The PDK used here is IHP SG13G2 with a modified .lib file: the timing, capacitance and power values were changed, while the .lef, .gds and wire RC files are unchanged. All results below are for the modified .lib, and differ from what the original PDK gives.

**src/rtl/cache_set_unit.sv**
```systemverilog
// Single-line cache set storage for the TTCache way controller.
// Holds one line (tag, valid, dirty, four 16-bit words) and services
// compare/access read/write requests over a level enable/ack handshake.
// It also carries a free-running 5-bit Fibonacci LFSR that the way
// controller uses for random victim selection.
module cache_set_unit #(
    parameter int         WORDS     = 4,
    parameter logic [4:0] LFSR_SEED = 5'b00001
) (
    input  logic        i_clk,
    input  logic        i_rst,
    input  logic        i_enable,
    input  logic [1:0]  i_word,
    input  logic        i_comp,
    input  logic        i_write,
    input  logic [4:0]  i_tag_in,
    input  logic [15:0] i_data_in,
    input  logic        i_valid_in,
    output logic        o_hit,
    output logic        o_dirty_out,
    output logic [4:0]  o_tag_out,
    output logic [15:0] o_data_out,
    output logic        o_valid_out,
    output logic        o_ack,
    input  logic        i_rand_en,
    output logic [4:0]  o_rand
);

    typedef enum logic {S_IDLE, S_DONE} state_t;

    state_t                   r_state;
    logic                     r_valid;
    logic                     r_dirty;
    logic [4:0]               r_tag;
    logic [WORDS-1:0][15:0]   r_words;
    logic                     r_hit;
    logic                     r_dirty_out;
    logic [4:0]               r_tag_out;
    logic [15:0]              r_data_out;
    logic                     r_valid_out;
    logic                     r_ack;
    logic [4:0]               r_lfsr;

    logic                     w_match;
    logic                     w_fb;

    assign w_match = r_valid && (r_tag == i_tag_in);
    assign w_fb    = r_lfsr[4] ^ r_lfsr[2];

    // Request FSM: one operation per enable assertion, all outputs registered
    always_ff @(posedge i_clk) begin
        if (i_rst) begin
            r_state     <= S_IDLE;
            r_valid     <= 1'b0;
            r_dirty     <= 1'b0;
            r_tag       <= '0;
            r_words     <= '0;
            r_hit       <= 1'b0;
            r_dirty_out <= 1'b0;
            r_tag_out   <= '0;
            r_data_out  <= '0;
            r_valid_out <= 1'b0;
            r_ack       <= 1'b0;
        end else begin
            case (r_state)
                S_IDLE: begin
                    if (i_enable) begin
                        r_ack       <= 1'b1;
                        r_state     <= S_DONE;
                        // Default: report the stored line unchanged
                        r_hit       <= 1'b0;
                        r_dirty_out <= r_dirty;
                        r_tag_out   <= r_tag;
                        r_data_out  <= r_words[i_word];
                        r_valid_out <= r_valid;
                        if (i_comp) begin
                            r_hit <= w_match;
                            // Compare write only lands on a hit; a miss leaves the line alone
                            if (i_write && w_match) begin
                                r_words[i_word] <= i_data_in;
                                r_dirty         <= 1'b1;
                                r_dirty_out     <= 1'b1;
                                r_data_out      <= i_data_in;
                            end
                        end else if (i_write) begin
                            // Access write refills the line identity; other words untouched
                            r_words[i_word] <= i_data_in;
                            r_tag           <= i_tag_in;
                            r_valid         <= i_valid_in;
                            r_dirty         <= 1'b0;
                            r_data_out      <= i_data_in;
                            r_tag_out       <= i_tag_in;
                            r_valid_out     <= i_valid_in;
                            r_dirty_out     <= 1'b0;
                        end
                    end
                end
                S_DONE: begin
                    // Hold results until the requester drops enable
                    if (!i_enable) begin
                        r_ack   <= 1'b0;
                        r_hit   <= 1'b0;
                        r_state <= S_IDLE;
                    end
                end
                default: r_state <= S_IDLE;
            endcase
        end
    end

    // Victim-select LFSR, x^5+x^3+1, advances only when enabled
    always_ff @(posedge i_clk) begin
        if (i_rst)          r_lfsr <= LFSR_SEED;
        else if (i_rand_en) r_lfsr <= {r_lfsr[3:0], w_fb};
    end

    assign o_hit       = r_hit;
    assign o_dirty_out = r_dirty_out;
    assign o_tag_out   = r_tag_out;
    assign o_data_out  = r_data_out;
    assign o_valid_out = r_valid_out;
    assign o_ack       = r_ack;
    assign o_rand      = r_lfsr;

endmodule

```
**config.mk**
```make
export PLATFORM = ihp-sg13g2
export DESIGN_NAME = cache_set_unit
export DESIGN_NICKNAME = d
export VERILOG_FILES = /design/src/rtl/cache_set_unit.sv
export SDC_FILE = /design/constraint.sdc
export NUM_CORES = 1
export LEC_CHECK = 0
export BUFFER_PORTS_ARGS = -buffer_cell sg13g2_buf_2
export CORE_MARGIN = 24
export CORE_UTILIZATION = 45
export CTS_CLUSTER_SIZE = 4
export DETAILED_ROUTE_END_ITERATION = 12
export GPL_TIMING_DRIVEN = 0
export LIB_FILES = /design/modified/sg13g2_stdcell_typ_1p20V_25C.lib
export PLACE_DENSITY = 0.66
export SETUP_SLACK_MARGIN = 0.05
export SLEW_MARGIN = 20
export SYNTH_ARGS = -nofsm -noshare
export SYNTH_HDL_FRONTEND = slang
export SYNTH_SLANG_ARGS = --single-unit
```
**constraint.sdc**
```tcl
create_clock -name i_clk -period 1.47 [get_ports i_clk]
set_input_delay 0 -clock i_clk [delete_from_list [all_inputs] [get_ports i_clk]]
set_output_delay 0 -clock i_clk [all_outputs]
set_load 0.02 [all_outputs]
```
**ihp-sg13g2_excerpts/config.mk**
```make
# Some lines of ihp-sg13g2/config.mk
# A value set with ?= is a default, which the design's own settings replace.
export DONT_USE_CELLS += \
sg13g2_lgcp_1 \
sg13g2_sighold \
sg13g2_slgcp_1 \
sg13g2_dfrbp_2
export IO_PLACER_V ?= Metal2
export IO_PLACER_H ?= Metal3
export CORE_MARGIN ?= 17.5
export PLACE_DENSITY ?= 0.65
export MIN_ROUTING_LAYER    ?= Metal2
export MAX_ROUTING_LAYER    ?= Metal5
```
**ihp-sg13g2_excerpts/tech.lef**
```lef
# Some lines of ihp-sg13g2/lef/sg13g2_tech.lef
LAYER Metal1
  TYPE ROUTING ;
  DIRECTION HORIZONTAL ;
  PITCH 0.42 ;
  WIDTH 0.16 ;
END Metal1
LAYER Metal2
  TYPE ROUTING ;
  DIRECTION VERTICAL ;
  PITCH 0.48 ;
  WIDTH 0.20 ;
END Metal2
LAYER Metal3
  TYPE ROUTING ;
  DIRECTION HORIZONTAL ;
  PITCH 0.42 ;
  WIDTH 0.20 ;
END Metal3
LAYER Metal4
  TYPE ROUTING ;
  DIRECTION VERTICAL ;
  PITCH 0.48 ;
  WIDTH 0.20 ;
END Metal4
LAYER Metal5
  TYPE ROUTING ;
  DIRECTION HORIZONTAL ;
  PITCH 0.42 ;
  WIDTH 0.20 ;
END Metal5
# Some lines of ihp-sg13g2/lef/sg13g2_stdcell.lef
SITE CoreSite
  CLASS CORE ;
  SIZE 0.48 BY 3.78 ;
END CoreSite
```
**ihp-sg13g2_excerpts/setRC.tcl**
```tcl
# Some lines of ihp-sg13g2/setRC.tcl
# kohm/um and pF/um, for estimates until the routed wires are extracted.
set_layer_rc -layer Metal2 -resistance 2.53519E-03 -capacitance 1.69121E-04
set_layer_rc -layer Metal3 -resistance 1.54329E-03 -capacitance 1.82832E-04
set_layer_rc -layer Metal4 -resistance 6.31424E-04 -capacitance 1.66454E-04
set_layer_rc -layer Metal5 -resistance 6.84051E-04 -capacitance 8.57431E-05
set_wire_rc -signal -resistance 2.07259E-03 -capacitance 1.73072E-04
set_wire_rc -clock -resistance 2.48603E-03 -capacitance 1.44812E-04
```
**ihp-sg13g2_excerpts/modified/cells.lib**
```liberty
/* Modified .lib (not the original IHP SG13G2 values) */
/* An excerpt, not the whole library; the values are the modified ones that the flow read. Cells:
   for some kinds of gate, the type with the most instances after synthesis of run 1. Some cells of
   the worst setup path after synthesis of run 1 are included. Some of that path's arcs have their
   delay table, with only the index points near the path's slews and loads. Of an arc's conditions,
   only those that set its delay on the path are kept. Further tables are examples, with their first
   few index points only. Everything else is left out. */
/* /design/modified/sg13g2_stdcell_typ_1p20V_25C.lib (modified) */
library (sg13g2_stdcell_typ_1p20V_25C) {
  delay_model : table_lookup;
  capacitive_load_unit (1,pf);
  leakage_power_unit : "1pW";
  time_unit : "1ns";
  voltage_unit : "1V";
  input_threshold_pct_fall : 50;
  input_threshold_pct_rise : 50;
  nom_voltage : 1.2;
  output_threshold_pct_fall : 50;
  output_threshold_pct_rise : 50;
  slew_lower_threshold_pct_fall : 20;
  slew_lower_threshold_pct_rise : 20;
  slew_upper_threshold_pct_fall : 80;
  slew_upper_threshold_pct_rise : 80;
  power_lut_template (POWER_7x7ds1) {
    variable_1 : input_transition_time;
    variable_2 : total_output_net_capacitance;
  }
  lu_table_template (TIMING_DELAY_7x7ds1) {
    variable_1 : input_net_transition;
    variable_2 : total_output_net_capacitance;
  }
  power_lut_template (passive_POWER_7x1ds1) {
    variable_1 : input_transition_time;
  }
  cell (sg13g2_a21o_1) {
    area : 12.7008;
    pin (X) {
      direction : "output";
      function : "((A1*A2)+B1)";
      timing () {
        related_pin : "A2";
        timing_sense : positive_unate;
        timing_type : combinational;
        when : "!B1";
        cell_rise (TIMING_DELAY_7x7ds1) {
          index_1 ("0.0186, 0.0966, 0.174");
          index_2 ("0.001, 0.0234, 0.039");
          values ( \
            "0.0482738, 0.0885085, 0.113534", \
            "0.0672093, 0.107686, 0.13271", \
            "0.0810375, 0.122138, 0.147204" \
          );
        }
      }
    }
    pin (A1) {
      direction : "input";
      capacitance : 0.00293499;
    }
    pin (A2) {
      direction : "input";
      capacitance : 0.00303193;
    }
    pin (B1) {
      direction : "input";
      capacitance : 0.00284216;
    }
  }
  cell (sg13g2_a221oi_1) {
    area : 14.5152;
    cell_leakage_power : 85.2422;
    pin (Y) {
      direction : "output";
      function : "!((A1*A2)+(B1*B2)+C1)";
      timing () {
        related_pin : "B2";
        timing_sense : negative_unate;
        timing_type : combinational;
        when : "(A1 * !A2 * B1 * !C1)";
        cell_fall (TIMING_DELAY_7x7ds1) {
          index_1 ("0.0186, 0.0966");
          index_2 ("0.001, 0.0234");
          values ( \
            "0.0284354, 0.0823975", \
            "0.0456039, 0.103808" \
          );
        }
      }
    }
    pin (A1) {
      direction : "input";
      capacitance : 0.00320387;
    }
    pin (A2) {
      direction : "input";
      capacitance : 0.00324267;
    }
    pin (B1) {
      direction : "input";
      capacitance : 0.00315849;
    }
    pin (B2) {
      direction : "input";
      capacitance : 0.00326224;
    }
    pin (C1) {
      direction : "input";
      capacitance : 0.00308437;
    }
  }
  cell (sg13g2_and2_1) {
    area : 9.072;
    cell_leakage_power : 104.584;
    pin (X) {
      direction : "output";
      function : "(A*B)";
      timing () {
        related_pin : "A";
        timing_sense : positive_unate;
        timing_type : combinational;
        cell_rise (TIMING_DELAY_7x7ds1) {
          index_1 ("0.0186, 0.0966");
          index_2 ("0.001, 0.0234");
          values ( \
            "0.0616567, 0.125626", \
            "0.0915931, 0.156468" \
          );
        }
      }
    }
    pin (A) {
      direction : "input";
      capacitance : 0.00246628;
    }
    pin (B) {
      direction : "input";
      capacitance : 0.00246004;
    }
  }
  cell (sg13g2_buf_1) {
    area : 7.2576;
    cell_leakage_power : 59.5712;
    pin (X) {
      direction : "output";
      function : "A";
    }
    pin (A) {
      direction : "input";
      capacitance : 0.00217285;
    }
  }
  cell (sg13g2_buf_2) {
    area : 9.072;
    pin (X) {
      direction : "output";
      function : "A";
      timing () {
        related_pin : "A";
        timing_sense : positive_unate;
        timing_type : combinational;
        cell_rise (TIMING_DELAY_7x7ds1) {
          index_1 ("0.0186, 0.0966");
          index_2 ("0.001, 0.0468");
          values ( \
            "0.0538256, 0.121154", \
            "0.0897681, 0.158134" \
          );
        }
      }
    }
    pin (A) {
      direction : "input";
      capacitance : 0.00251449;
    }
  }
  cell (sg13g2_dfrbpq_1) {
    area : 48.9888;
    cell_leakage_power : 219.522;
    pin (Q) {
      direction : "output";
      function : "IQ";
      timing () {
        related_pin : "CLK";
        timing_sense : non_unate;
        timing_type : rising_edge;
        cell_fall (TIMING_DELAY_7x7ds1) {
          index_1 ("0.0186, 0.0966, 0.174");
          index_2 ("0.0234, 0.039, 0.0648");
          values ( \
            "0.129653, 0.151113, 0.186533", \
            "0.153049, 0.174594, 0.209995", \
            "0.168706, 0.190228, 0.225617" \
          );
        }
      }
    }
    pin (CLK) {
      direction : "input";
      capacitance : 0.00254811;
      internal_power () {
        rise_power (passive_POWER_7x1ds1) {
          index_1 ("0.0186, 0.0966");
          values ( \
            "0.0100526, 0.00970106" \
          );
        }
      }
    }
    pin (D) {
      direction : "input";
      capacitance : 0.00130605;
    }
    pin (RESET_B) {
      direction : "input";
      capacitance : 0.00467973;
    }
    ff (IQ,IQN) {
      clear : "RESET_B'";
      clocked_on : "CLK";
      next_state : "D";
    }
  }
  cell (sg13g2_inv_1) {
    area : 5.4432;
    cell_leakage_power : 24.5712;
    pin (Y) {
      direction : "output";
      function : "!(A)";
      timing () {
        related_pin : "A";
        timing_sense : negative_unate;
        timing_type : combinational;
        cell_rise (TIMING_DELAY_7x7ds1) {
          index_1 ("0.0186, 0.0966");
          index_2 ("0.001, 0.0234, 0.039");
          values ( \
            "0.0185082, 0.0764072, 0.115323", \
            "0.0358501, 0.114641, 0.155108" \
          );
        }
      }
    }
    pin (A) {
      direction : "input";
      capacitance : 0.00286745;
    }
  }
  cell (sg13g2_mux2_1) {
    area : 18.144;
    cell_leakage_power : 204.461;
    pin (X) {
      direction : "output";
      function : "(!S*A0)+(S*A1)";
      timing () {
        related_pin : "A0";
        timing_sense : positive_unate;
        timing_type : combinational;
        cell_rise (TIMING_DELAY_7x7ds1) {
          index_1 ("0.0186, 0.0966");
          index_2 ("0.001, 0.0234");
          values ( \
            "0.0443246, 0.0839456", \
            "0.0642493, 0.104057" \
          );
        }
      }
      internal_power () {
        related_pin : "S";
        rise_power (POWER_7x7ds1) {
          index_1 ("0.0186, 0.0966, 0.174");
          index_2 ("0.001, 0.0234");
          values ( \
            "0.00953061, 0.00993024", \
            "0.0094347, 0.00981407", \
            "0.00940194, 0.00970697" \
          );
        }
      }
    }
    pin (A0) {
      direction : "input";
      capacitance : 0.00216883;
    }
    pin (A1) {
      direction : "input";
      capacitance : 0.00225;
    }
    pin (S) {
      direction : "input";
      capacitance : 0.00393924;
    }
  }
  cell (sg13g2_nand2_1) {
    area : 7.2576;
    cell_leakage_power : 37.373;
    pin (Y) {
      direction : "output";
      function : "!(A*B)";
      timing () {
        related_pin : "A";
        timing_sense : negative_unate;
        timing_type : combinational;
        cell_rise (TIMING_DELAY_7x7ds1) {
          index_1 ("0.0186, 0.0966, 0.174");
          index_2 ("0.001, 0.0234");
          values ( \
            "0.0195375, 0.0746999", \
            "0.0375868, 0.111381", \
            "0.0465942, 0.140445" \
          );
        }
      }
    }
    pin (A) {
      direction : "input";
      capacitance : 0.00303023;
    }
    pin (B) {
      direction : "input";
      capacitance : 0.00312703;
    }
  }
  cell (sg13g2_nor2b_1) {
    area : 9.072;
    cell_leakage_power : 82.0625;
    pin (Y) {
      direction : "output";
      function : "!(A+!B_N)";
      internal_power () {
        related_pin : "B_N";
        rise_power (POWER_7x7ds1) {
          index_1 ("0.0186, 0.0966");
          index_2 ("0.001, 0.0234, 0.039");
          values ( \
            "0.00327438, 0.0033999, 0.00339094", \
            "0.00319961, 0.00336028, 0.00343058" \
          );
        }
      }
    }
    pin (A) {
      direction : "input";
      capacitance : 0.00213414;
    }
    pin (B_N) {
      direction : "input";
      capacitance : 0.00165413;
    }
  }
  cell (sg13g2_nor3_1) {
    area : 9.072;
    pin (Y) {
      direction : "output";
      function : "!(A+B+C)";
      timing () {
        related_pin : "B";
        timing_sense : negative_unate;
        timing_type : combinational;
        cell_rise (TIMING_DELAY_7x7ds1) {
          index_1 ("0.0186, 0.0966, 0.174");
          index_2 ("0.001, 0.0234");
          values ( \
            "0.0427973, 0.162099", \
            "0.0578897, 0.179336", \
            "0.0674538, 0.19508" \
          );
        }
      }
    }
    pin (A) {
      direction : "input";
      capacitance : 0.00219802;
    }
    pin (B) {
      direction : "input";
      capacitance : 0.00220625;
    }
    pin (C) {
      direction : "input";
      capacitance : 0.00211609;
    }
  }
  cell (sg13g2_nor4_1) {
    area : 10.8864;
    pin (Y) {
      direction : "output";
      function : "!(A+B+C+D)";
      timing () {
        related_pin : "A";
        timing_sense : negative_unate;
        timing_type : combinational;
        cell_rise (TIMING_DELAY_7x7ds1) {
          index_1 ("0.0186, 0.0966");
          index_2 ("0.001, 0.0234");
          values ( \
            "0.069522, 0.229561", \
            "0.0846966, 0.245204" \
          );
        }
      }
    }
    pin (A) {
      direction : "input";
      capacitance : 0.00218033;
    }
    pin (B) {
      direction : "input";
      capacitance : 0.00219219;
    }
    pin (C) {
      direction : "input";
      capacitance : 0.0021698;
    }
    pin (D) {
      direction : "input";
      capacitance : 0.00206779;
    }
  }
  cell (sg13g2_o21ai_1) {
    area : 9.072;
    cell_leakage_power : 74.7176;
    pin (Y) {
      direction : "output";
      function : "!((A1+A2)*B1)";
      timing () {
        related_pin : "A1";
        timing_sense : negative_unate;
        timing_type : combinational;
        cell_rise (TIMING_DELAY_7x7ds1) {
          index_1 ("0.0186, 0.0966");
          index_2 ("0.001, 0.0234, 0.039");
          values ( \
            "0.0380997, 0.127467, 0.188661", \
            "0.0543485, 0.145938, 0.207293" \
          );
        }
      }
    }
    pin (A1) {
      direction : "input";
      capacitance : 0.00367499;
    }
    pin (A2) {
      direction : "input";
      capacitance : 0.00364125;
    }
    pin (B1) {
      direction : "input";
      capacitance : 0.0034985;
    }
  }
  cell (sg13g2_or2_1) {
    area : 9.072;
    cell_leakage_power : 66.6391;
    pin (X) {
      direction : "output";
      function : "(A+B)";
      timing () {
        related_pin : "A";
        timing_sense : positive_unate;
        timing_type : combinational;
        cell_rise (TIMING_DELAY_7x7ds1) {
          index_1 ("0.0186, 0.0966");
          index_2 ("0.001, 0.0234, 0.039");
          values ( \
            "0.0434024, 0.0942026, 0.127646", \
            "0.0720184, 0.123222, 0.156706" \
          );
        }
      }
    }
    pin (A) {
      direction : "input";
      capacitance : 0.00187625;
    }
    pin (B) {
      direction : "input";
      capacitance : 0.00174581;
    }
  }
  cell (sg13g2_tiehi) {
    area : 7.2576;
    cell_leakage_power : 30.1944;
    pin (L_HI) {
      direction : "output";
      function : "1";
    }
  }
  cell (sg13g2_xor2_1) {
    area : 14.5152;
    cell_leakage_power : 75.775;
    pin (X) {
      direction : "output";
      function : "(A^B)";
      timing () {
        related_pin : "A";
        timing_sense : positive_unate;
        timing_type : combinational;
        when : "!B";
        cell_fall (TIMING_DELAY_7x7ds1) {
          index_1 ("0.0186, 0.0966");
          index_2 ("0.001, 0.0234");
          values ( \
            "0.0815209, 0.138747", \
            "0.108421, 0.16659" \
          );
        }
      }
    }
    pin (A) {
      direction : "input";
      capacitance : 0.00442386;
    }
    pin (B) {
      direction : "input";
      capacitance : 0.00395442;
    }
  }
}
```
# results with the modified .lib
# After elaboration in Yosys (flattened, before gate mapping)
# Cells that the tools add are included.
[totals]
inputBits = 30
wordCells = 54
reg_bits = 95
out_inout_bits = 30
[op_classes]
mux = 25
n_eq_ne = 4
n_reduce_logical = 8
n_bitwise = 3
order_cmp = 2
[ops]
columns = ["operator", "n"]
rows = [
  ["64-bit 2-to-1 mux", 3],
  ["16-bit 2-to-1 mux", 5],
  ["64-bit bitwise mux", 1],
  ["16-bit binary-select mux with 2-bit select", 1],
  ["16-bit demux with 2-bit select", 1],
  ["1-bit 2-to-1 mux", 10],
  ["5-bit 2-to-1 mux", 2],
  ["4-bit AND reduction", 2],
  ["5-bit equality test", 1],
  ["2-bit inequality test, second input constant", 2],
  ["1-bit case mux with 2 select lines", 2],
  ["2-bit AND reduction", 2],
  ["1-bit logical AND", 3],
  ["2-bit by 3-bit less-than comparator with 1-bit output, second input constant", 1],
  ["2-bit by 1-bit greater-or-equal comparator with 1-bit output, second input constant", 1],
  ["2-bit by 1-bit inequality test with 1-bit output, second input constant", 1],
  ["1-bit inverter", 2],
  ["2-bit nonzero test", 1],
  ["1-bit XOR", 1],
]

# Depth between registers and ports, before layout
# Gate-level depths: netlist of run 1.
[depth]
depth_word = 7
ltp_mapped = 9
depth_no_buf = 5

# Worst setup path before layout of run 1
# OpenSTA, ideal clock, no wires.
[synth_path]
path_type = "reg-to-reg"
from = "register o_tag_out[1] (netlist name)"
to = "register r_data_out[12], in the netlist o_data_out[12]"
path_stages_with_launch = 9
t_arrival_ps = 764
required_ps = 1395
synth_period_minus_slack_ps = 839
path_slack_ps = 631
setup_ps = 75
n_path_buf = 3
path_cell_list = "dfrbpq_1 -> xor2_1 -> nor4_1 -> buf_2 -> a21o_1 -> buf_2 -> buf_4 -> a221oi_1 -> nor3_1"
[synth_lines]
columns = ["element", "line", "rtl"]
rows = [
  ["to (signal assigned)", "74", "r_data_out <= r_words[i_word];"],
  ["to (signal assigned)", "83", "r_data_out <= i_data_in;"],
  ["to (signal assigned)", "91", "r_data_out <= i_data_in;"],
  ["to (decl)", "39", "logic [15:0] r_data_out;"],
]

# Worst setup path in the final report of run 1
[layout_path]
from = "input port i_enable"
to = "register r_words[45] (netlist bit)"
[layout_between]
elab_chain_len = 1
[layout_rtl]
columns = ["element", "line", "rtl"]
rows = [
  ["from (decl)", "12", "input logic i_enable,"],
  ["4-bit AND reduction (no source line)", "n/a", ""],
  ["to (signal, indexed assignment)", "80", "r_words[i_word] <= i_data_in;"],
  ["to (signal, indexed assignment)", "87", "r_words[i_word] <= i_data_in;"],
  ["to (decl)", "35", "logic [WORDS-1:0][15:0] r_words;"],
]
# No other way between the ends.
# A chain may end at the register's enable or synchronous reset.

# Cells and area after synthesis of run 1, for the excerpt's cell types
[synth_cells_by_type]
columns = ["lib_cell", "n", "total_area_um2"]
rows = [
  ["dfrbpq_1", 95, 4653.9],
  ["nor2b_1", 66, 598.8],
  ["mux2_1", 64, 1161.2],
  ["nor3_1", 22, 199.6],
  ["buf_1", 18, 130.6],
  ["and2_1", 17, 154.2],
  ["a221oi_1", 16, 232.2],
  ["nand2_1", 11, 79.8],
  ["buf_2", 9, 81.6],
  ["o21ai_1", 6, 54.4],
  ["xor2_1", 5, 72.6],
  ["nor4_1", 5, 54.4],
  ["inv_1", 5, 27.2],
  ["or2_1", 2, 18.1],
  ["a21o_1", 1, 12.7],
  ["tiehi", 1, 7.3],
  ["types not in the excerpt (12)", 79, 1328.0],
  ["all cells", 422, 8866.8],
]

# Slew, load and delay along the worst setup path after synthesis of run 1
# OpenSTA, ideal clock, no wires.
[synth_launch]
path_type = "reg-to-reg"
launch_clock_arrival_ns = 0.0000
[synth_path_arcs]
columns = ["lib_cell", "arc", "edges", "input_slew_ns", "load_cap_pF", "arc_delay_ns", "out_arrival_ns"]
rows = [
  ["dfrbpq_1", "CLK->Q", "rise->fall", 0.0000, 0.0278, 0.1301, 0.1301],
  ["xor2_1", "A->X", "fall->fall", 0.0568, 0.0022, 0.0978, 0.2279],
  ["nor4_1", "A->Y", "fall->rise", 0.0376, 0.0026, 0.0843, 0.3122],
  ["buf_2", "A->X", "rise->rise", 0.0645, 0.0223, 0.1066, 0.4189],
  ["a21o_1", "A2->X", "rise->rise", 0.0554, 0.0026, 0.0600, 0.4789],
  ["buf_2", "A->X", "rise->rise", 0.0155, 0.0237, 0.0858, 0.5646],
  ["buf_4", "A->X", "rise->rise", 0.0567, 0.0333, 0.1131, 0.6777],
  ["a221oi_1", "B2->Y", "rise->fall", 0.0490, 0.0022, 0.0381, 0.7158],
  ["nor3_1", "B->Y", "fall->rise", 0.0395, 0.0013, 0.0484, 0.7643],
]
[synth_capture]
t_arrival_ns = 0.7643
required_ns = 1.3950
path_slack_ns = 0.6307

# results with the modified .lib
==> qor.txt, run 1 <==
========================================================================================
Worst-case clock skew                                                         0.00591 ns
CTS tree                                                                           built
Count of unique library cells instantiated by Yosys                                   28
# nets final                                                                         677
Height of the chip                                                                188 um
Post-detail-place hpwl                                                           14.0 mm
Number of sinks on the clock net                                                      95
Biggest area consumer among synthesized cells                               sg13g2_dfrbpq_1
Layout cell share with drive strength beyond 1                                     0.147
Area growth from synthesis to layout                                               29.5%
Worst slack, placed                                                            0.0847 ns
P_leak                                                                            295 nW
Horiz. Die Dim                                                                    188 um
Setup Total Neg Slack                                                               0 ns
Final Instance Count excl. Fillers                                                   646
Area of the core region                                                       19100 um^2
Capturing element type of the critical path                                         flop
Final Cell Area                                                               11500 um^2
Kind of start point of the critical path                                       input pin
Number of antenna violations at the first check in global routing                      0
Post-CTS setup buffer count                                                            0
Hold slack                                                                     0.0538 ns
Number of max-fanout violations in the final report                                    1
Status                                                                      finished, violations left
Routed wirelength normalized by instance count                                   28.6 um
Total gr overflow                                                                      0
Area enclosed by the die boundary                                             35500 um^2
Post-route DRC                                                                         0
Time the final worst path needs with I/O delays and setup                        1.30 ns
Largest cells by area after synthesis                                       sg13g2_dfrbpq_1 (52%), sg13g2_mux2_1 (13%), sg13g2_mux4_1 (6.9%)
IO Count                                                                              60
Buf+Inv Stages, Crit Path                                                              7
Starting density of the core                                                       0.465
Part of the cycle the worst path needs                                             0.885
Worst path max stage delay                                                       0.34 ns
Peak supply drop                                                                0.0241 V
Max transition margin                                                              0.879
Seq cells post-synth                                                                  95
Sequential Area                                                                4650 um^2
Crit path arrival time                                                           1.50 ns
# fillers                                                                            951
Flop2flop setup slack                                                            0.18 ns
CTS Buf Count                                                                         17
Category of cells accounting for the largest share of critical-path delay   buffers and inverters
Final hold vios                                                                        0
Routed vias                                                                         3645
Total of buffers placed on input and output ports                                     55
Routed length on Metal3                                                          8.16 mm
Wire length on Metal4                                                             609 um
Ys Warns                                                                               1
Number of global-route vias before repair                                           3946
Largest net degree at the start of global routing                                     17
Routed via count divided by cell count                                              5.64
Weighted congestion reported at the end of routability-driven placement            0.554
Final slew viol count                                                                  0
Clock slew at reported path FFs                                                  0.03 ns
Number of placed instances with taps included                                        599
Worst Tran Pin Value                                                            0.304 ns
Library cell appearing most often on the critical path                      sg13g2_buf_1
Well tap count                                                                         0
First-pass GRT wire length                                                       28.5 mm
WL final                                                                         18.5 mm
Post-Route Utilization                                                             0.602
Sequential element share of the synthesized area                                   0.525
Final setup violation count                                                            0
Instance count of the mapped netlist                                                 422
Pwr/cell area                                                                549 nW/um^2
Multi-input logic area                                                         3690 um^2
Upper clock frequency limit                                                    0.768 GHz
Antenna cell count                                                                     0
Failing checks                                                              fanout limit
Clock insertion delay at the later pin of the skew report                        0.28 ns
Root buffer selected by CTS                                                 sg13g2_buf_8
Largest fanout on the critical path                                                    8
Residual antenna-violating net count after detailed routing                            0
Ordered cell list for the critical path                                     dlygate4sd3_1, buf_2, nand3b_1, buf_4, buf_1, nor4_1, a22oi_1, buf_8, buf_16, buf_1, mux2_1, nor2b_1
Syn Area/Cell                                                                  21.0 um^2
Max-capacitance violation count                                                        0
Number of H-tree levels                                                                4
Slowest cell on the critical path                                           sg13g2_dlygate4sd3_1
Area share of the leading cell type in the synthesized netlist                     0.525
Path category of the worst min-delay check                                        in2reg
Setup CP Type                                                                     in2reg
Required time worst endpoint                                                     1.67 ns
Cell area after placement                                                     10300 um^2
Placement Rows                                                                        36
Smallest setup slack after layout                                               0.169 ns
Detailed router's first-iteration violation count                                    207
Summed instance area of the synthesized netlist                                8870 um^2
Setup repair after global routing missed its margin                                   no
Total GRT Usage                                                                   0.0718
Worst-case clock buffer depth                                                          2
Overall power of the completed layout                                            6.30 mW
Wl on Metal2                                                                     9.70 mm
DRT Pass-1 Iters                                                                       4
========================================================================================
## final timing paths
| check | start | end | depth (start not counted) |
|---|---|---|---|
| max | i_enable | r_words[45] | 12 |
| min | i_word[1] | o_data_out[15] | 5 |
| max reg2reg | r_state | r_words[23] | 10 |
| min reg2reg | o_data_out[3] | o_data_out[3] | 2 |
## Yosys cell counts, drive strengths merged
cell type and n:
nor4 5, nor2b 66, mux2 64, inv 6
xor2 5, mux4 16, o21ai 6, nor2 20
a22oi 5, buf 38, a21oi 14, tiehi 1
nand2b 8, a221oi 16, a21o 1, xnor2 1
and2 17, nand3b 1, nand2 11, nand3 2
nor3 22, or2 2, dfrbpq 95
## registers in the layout (all words and copies together), names as in the netlist
signal	cells
o_data_out	16
o_tag_out	5
o_ack	1
o_dirty_out	1
o_rand	5
r_words	64
o_hit	1
o_valid_out	1
r_state	1
## cell type report
type / count / area share
Sequential cell: 95 / 0.405
Multi-Input combinational cell: 282 / 0.321
Tie cell: 95 / 0.0600
Timing Repair Buffer: 112 / 0.103
Inverter: 6 / 0.00300
Clock buffer: 18 / 0.0660
Buffer: 38 / 0.0417
## cells by family after synthesis
kind of cell              after synthesis  share of synthesized area
and+or+nand+nor                       154                      0.153
DFF                                    95                      0.525
muxes                                  80                      0.200
buffers and inverters                  44                     0.0579
AOI/OAI and AO/OA                      42                     0.0542
xor gates and xnor gates                6                    0.00982
other                                   1                   0.000819
## where the power goes
part	internal, mW	total [mW]	switching [mW]
clock	1.83	2.57	0.735
combinational	0.240	0.465	0.225
sequential	3.25	3.27	0.0195
total	5.32	6.30	0.979
## worst reg2reg max path: cells and delay by family (launching register included)
kind / cells / stage delay [ns]
buffers and inverters: 6 / 0.79
multiplexers: 1 / 0.12
AND/OR/NAND/NOR: 2 / 0.12
flip-flops: 1 / 0.12
AO/OA/AOI/OAI: 1 / 0.05
## what timing repair did
item,CTS,global route
hold endpoints to repair,92,0
setup endpoints to repair,0,1
hold buffers,29,0
resized for setup,0,1
## cell usage in the layout (no fill, tap or decap), types with 14 or more instances in the layout
cell type	count
sg13g2_a21oi_1	14
sg13g2_a221oi_1	16
sg13g2_and2_1	17
sg13g2_buf_1	45
sg13g2_buf_16	18
sg13g2_buf_2	66
sg13g2_dfrbpq_1	95
sg13g2_dlygate4sd3_1	29
sg13g2_mux2_1	64
sg13g2_mux4_1	16
sg13g2_nor2_1	20
sg13g2_nor2b_1	66
sg13g2_nor3_1	22
sg13g2_tiehi	95
## metal layers
| layer | global-route usage | up-vias | part of all wire |
|---|---|---|---|
| Metal1 | - | 1922 | - |
| Metal2 | 0.180 | 1646 | 0.53 |
| Metal3 | 0.114 | 77 | 0.44 |
| Metal4 | 0 | 0 | 0.033 |
| Metal5 | 0 | - | 0 |
Note: power is estimated with default switching activity, not from simulation.
==> run 2, diff against run 1 <==
- REMOVE_ABC_BUFFERS: default -> 1
# results with the modified .lib
==> qor.txt, run 2 (synthesis results as in run 1) <==
========================================================================================
Status                                                                      finished, violations left
Failing checks                                                              fanout limit
Post-route DRC                                                                         0
Routed length on Metal3                                                          7.78 mm
Worst slack, placed                                                            -0.420 ns
Upper clock frequency limit                                                    0.754 GHz
Max FFs per register                                                                  64
Wl on Metal2                                                                     9.21 mm
Number of antenna violations at the first check in global routing                      0
Horiz. Die Dim                                                                    188 um
Residual antenna-violating net count after detailed routing                            0
Worst Tran Pin Value                                                            0.280 ns
Buf+Inv Stages, Crit Path                                                              6
Largest fanout on the critical path                                                    8
Number of global-route vias before repair                                           3899
Layout cell share with drive strength beyond 1                                     0.128
Wire length on Metal4                                                             215 um
Peak supply drop                                                               0.00901 V
Height of the chip                                                                188 um
Total gr overflow                                                                      0
Max-capacitance violation count                                                        0
Clock insertion delay at the later pin of the skew report                        0.28 ns
Pwr/cell area                                                                562 nW/um^2
Number of max-fanout violations in the final report                                    1
Final hold vios                                                                        0
Total of buffers placed on input and output ports                                     59
Final setup violation count                                                            0
Setup CP Type                                                                     in2reg
Area of the core region                                                       19100 um^2
Number of cells on the critical path                                                  11
Starting density of the core                                                       0.465
Top register by number of flip-flops                                             r_words
Area enclosed by the die boundary                                             35500 um^2
Total GRT Usage                                                                   0.0667
Antenna cell count                                                                     0
Number of H-tree levels                                                                4
CTS tree                                                                           built
# nets final                                                                         662
Crit path arrival time                                                           1.53 ns
Ordered cell list for the critical path                                     buf_2, buf_2, buf_1, buf_1, nand2_1, nor4_1, a22oi_1, buf_1, buf_2, mux2_1, nor2b_1
Part of the cycle the worst path needs                                             0.902
Worst-case clock skew                                                         0.00540 ns
Worst Hold Path Cells                                                                  4
Worst-case clock buffer depth                                                          2
Cell depth of the worst flop-to-flop path                                              7
Kind of start point of the critical path                                       input pin
DRT Pass-1 Iters                                                                       4
Required time worst endpoint                                                     1.67 ns
Capturing element type of the critical path                                         flop
Routed wirelength normalized by instance count                                   27.3 um
Post-detail-place hpwl                                                           12.7 mm
Final slew viol count                                                                  0
Worst path max stage delay                                                       0.21 ns
Category of cells accounting for the largest share of critical-path delay   buffers and inverters
Number of placed instances with taps included                                        586
Post-CTS setup buffer count                                                            0
Path category of the worst min-delay check                                        in2reg
Routed via count divided by cell count                                              5.66
Smallest setup slack after layout                                               0.144 ns
Area growth from synthesis to layout                                               26.1%
Largest net degree at the start of global routing                                     17
Number of sinks on the clock net                                                      95
Post-Route Utilization                                                             0.586
Detailed router's first-iteration violation count                                    156
Time the final worst path needs with I/O delays and setup                        1.33 ns
Most used cells in the layout excluding fill and tap cells                  sg13g2_dfrbpq_1 (95), sg13g2_tiehi (95), sg13g2_nor2b_1 (66)
Routed vias                                                                         3573
Max transition margin                                                              0.888
Placement Rows                                                                        36
First-pass GRT wire length                                                       27.0 mm
Slowest cell on the critical path                                           sg13g2_buf_1
IO Count                                                                              60
Clock slew at reported path FFs                                                  0.03 ns
Well tap count                                                                         0
CTS Buf Count                                                                         17
Setup repair after global routing missed its margin                                   no
Weighted congestion reported at the end of routability-driven placement            0.498
Overall power of the completed layout                                            6.28 mW
P_leak                                                                            298 nW
WL final                                                                         17.2 mm
Root buffer selected by CTS                                                 sg13g2_buf_8
Final Instance Count excl. Fillers                                                   631
========================================================================================
[run 2: per-stage QoR]
step	hold WS, ns	setup TNS (ns)	instance area (um^2)
6_report	0.0440	0	11200
5_1_grt	0.0293	0	11200
4_1_cts	0.0295	0	11200
3_5_place_dp	0.133	-13.44	9960
3_3_place_gp	0.132	0	9610
2_1_floorplan	0.0309	0	9070
[run 2: final timing paths]
kind                 from            end  slack [ns]
min reg2reg   o_dirty_out    o_dirty_out        0.16
min             i_word[0]  o_data_out[3]        0.04
max reg2reg  o_tag_out[0]  o_data_out[7]        0.25
max             i_word[0]    r_words[48]        0.14
[run 2: worst register-to-register path, stage delays in order, from the launching register on]
cell	delay (ns)
sg13g2_dfrbpq_1	0.12
sg13g2_xor2_1	0.10
sg13g2_nor4_2	0.19
sg13g2_a21o_1	0.12
sg13g2_buf_1	0.21
sg13g2_buf_1	0.26
sg13g2_a221oi_1	0.09
sg13g2_nor3_1	0.06
[run 2: layer usage]
layer,global-route usage,share of wire
Metal2,0.165,0.54
Metal3,0.108,0.45
Metal4,0,0.013
Metal5,0,0
[run 2: layout make-up]
cell class / instances / area, um^2
Clock buffer: 18 / 758
Fill cell: 1006 / 7890
Inverter: 6 / 34.5
Multi-Input combinational cell: 282 / 3700
Sequential cell: 95 / 4650
Tie cell: 95 / 689
Timing Repair Buffer: 135 / 1340
[run 2: report_power, final]
part / internal (mW) / switching [mW]
Sequential: 3.25 / 0.0179
Combinational: 0.220 / 0.217
Clock: 1.83 / 0.742
Total: 5.30 / 0.976
[run 2: repair_timing]
item,CTS,global route
resized for setup,1,2
hold endpoints to repair,93,0
hold buffers,28,0
setup endpoints to repair,8,16
==> run 3, diff against run 2 <==
- BUFFER_PORTS_ARGS: -buffer_cell sg13g2_buf_2 -> default
- DONT_BUFFER_PORTS: default -> 1
- PLACE_DENSITY: 0.66 -> default
# results with the modified .lib
==> qor.txt, run 3 (synthesis results as in run 1) <==
======================================================================================
Worst path max stage delay                                                     0.37 ns
# fillers                                                                          984
Largest fanout on the critical path                                                  8
Part of the cycle the worst path needs                                           0.913
Required time worst endpoint                                                   1.67 ns
Failing checks                                                            fanout limit
Number of antenna violations at the first check in global routing                    0
Setup CP Type                                                                  reg2reg
Area of the core region                                                     19100 um^2
Top register by number of flip-flops                                           r_words
Root buffer selected by CTS                                               sg13g2_buf_8
Number of H-tree levels                                                              4
CTS Buf Count                                                                       17
Worst slack, placed                                                          0.0988 ns
Largest net degree at the start of global routing                                   89
Clock slew at reported path FFs                                                0.03 ns
Cell area after placement                                                    9200 um^2
Upper clock frequency limit                                                  0.745 GHz
DRT Pass-1 Iters                                                                     4
Placement Rows                                                                      36
Crit path arrival time                                                         1.54 ns
Sequential Area                                                              4650 um^2
P_leak                                                                          308 nW
Time the final worst path needs with I/O delays and setup                      1.34 ns
Post-detail-place hpwl                                                         11.1 mm
Residual antenna-violating net count after detailed routing                          0
Metal2 track utilization from global routing                                     0.168
Final setup violation count                                                          0
WL final                                                                       17.9 mm
Well tap count                                                                       0
Post-CTS setup buffer count                                                          0
Clock insertion delay at the later pin of the skew report                      0.28 ns
Clock network fraction of total power                                            0.412
Pwr/cell area                                                              570 nW/um^2
Number of sinks on the clock net                                                    95
Weighted congestion reported at the end of routability-driven placement          0.523
Final hold vios                                                                      0
Smallest setup slack after layout                                             0.127 ns
Most heavily used metal layer in global routing                                 Metal2
Worst-case clock skew                                                        0.0100 ns
First-pass GRT wire length                                                     26.8 mm
Total GRT Usage                                                                 0.0672
Routed via count divided by cell count                                            5.96
CTS tree                                                                         built
Height of the chip                                                              188 um
# nets final                                                                       615
Max-capacitance violation count                                                      0
Post-Route Utilization                                                           0.574
Setup Total Neg Slack                                                             0 ns
Metal3 layer usage reported by global route                                      0.107
Int Power                                                                      5.28 mW
Max FFs per register                                                                64
Part of the power in registers                                                   0.529
Total gr overflow                                                                    0
Area enclosed by the die boundary                                           35500 um^2
Final Cell Area                                                             10900 um^2
Routed vias                                                                       3479
Detailed router's first-iteration violation count                                  152
Net switching power figure                                                    0.954 mW
Post-route DRC                                                                       0
Antenna cell count                                                                   0
Number of max-fanout violations in the final report                                  1
Worst-case clock buffer depth                                                        2
Starting density of the core                                                     0.465
Layout cell share with drive strength beyond 1                                  0.0479
Status                                                                    finished, violations left
Routed wirelength normalized by instance count                                 30.7 um
Slowest cell on the critical path                                         sg13g2_dlygate4sd3_1
Wire length on Metal4                                                           526 um
Wl on Metal2                                                                   9.17 mm
Ordered cell list for the critical path                                   xor2_1, nor4_2, a22oi_1, buf_1, a221oi_1, dlygate4sd3_1, nor3_1
Switching fraction of total power                                                0.153
Final slew viol count                                                                0
Most used cells in the layout excluding fill and tap cells                sg13g2_dfrbpq_1 (95), sg13g2_tiehi (95), sg13g2_nor2b_1 (66)
Multi-input logic area                                                       3710 um^2
Path category of the worst min-delay check                                      in2reg
Kind of start point of the critical path                                          flop
Total of buffers placed on input and output ports                                    0
Peak supply drop                                                             0.00441 V
GR Layer Usage Metal4                                                                0
IO Count                                                                            60
Area growth from synthesis to layout                                             23.4%
Capturing element type of the critical path                                       flop
Setup repair after global routing missed its margin                                yes
Number of global-route vias before repair                                         3640
Worst Tran Pin Value                                                          0.262 ns
Horiz. Die Dim                                                                  188 um
Routed length on Metal3                                                        8.21 mm
Max transition margin                                                            0.896
Proportion of power drawn by combinational gates                                 0.058
======================================================================================
-- run 3: routing by layer --
| metal | share of wire | vias up |
|---|---|---|
| Metal1 | - | 1807 |
| Metal2 | 0.51 | 1595 |
| Metal3 | 0.46 | 77 |
| Metal4 | 0.029 | 0 |
| Metal5 | 0 | - |
-- run 3: path summary, 6_finish.rpt --
check             slack (ns)  cells past startpoint          from              to
setup reg to reg        0.13                      7  o_tag_out[0]  o_data_out[11]
hold / removal          0.04                      4       i_write     o_dirty_out
setup / recovery        0.13                      7  o_tag_out[0]  o_data_out[11]
hold reg to reg         0.20                      2   o_dirty_out     o_dirty_out
-- run 3: what timing repair did --
item                                   CTS  global route
hold buffers                            49             0
setup endpoints to repair                2            17
resized for setup                        1             8
endpoints found under the hold margin   95             0
-- run 3: layout make-up --
cell class,instances,area share
flip-flops and latches,95,0.425
multi-input cells,282,0.339
repair buffers,88,0.100
clock buffers,18,0.0693
tie cells,95,0.0630
inverters,6,0.00315
-- run 3: power by group through the flow --
stage          Sequential, mW  Clock [mW]  Combinational, mW
2_1_floorplan            3.31           0              0.172
3_3_place_gp             3.33           0              0.203
3_5_place_dp             3.33           0              0.216
4_1_cts                  3.30        2.61              0.346
5_1_grt                  3.30        2.71              0.401
6_report                 3.30        2.57              0.365
-- run 3: metrics by stage --
step / power (mW) / hold WS (ns) / std cells
after floorplan: 3.49 / 0.0309 / 478
after global placement: 3.53 / 0.0562 / 478
after detailed placement: 3.55 / 0.0560 / 496
after CTS: 6.26 / 0.0224 / 563
after global routing: 6.41 / 0.0333 / 584
final: 6.23 / 0.0403 / 584
-- run 3: critical path, delay by kind of cell, from the launching register on --
kind | cells | cell delay, ns
buffers and inverters | 2 | 0.57
XOR/XNOR | 1 | 0.11
flip-flops | 1 | 0.15
AO/OA/AOI/OAI | 2 | 0.21
AND/OR/NAND/NOR | 2 | 0.21
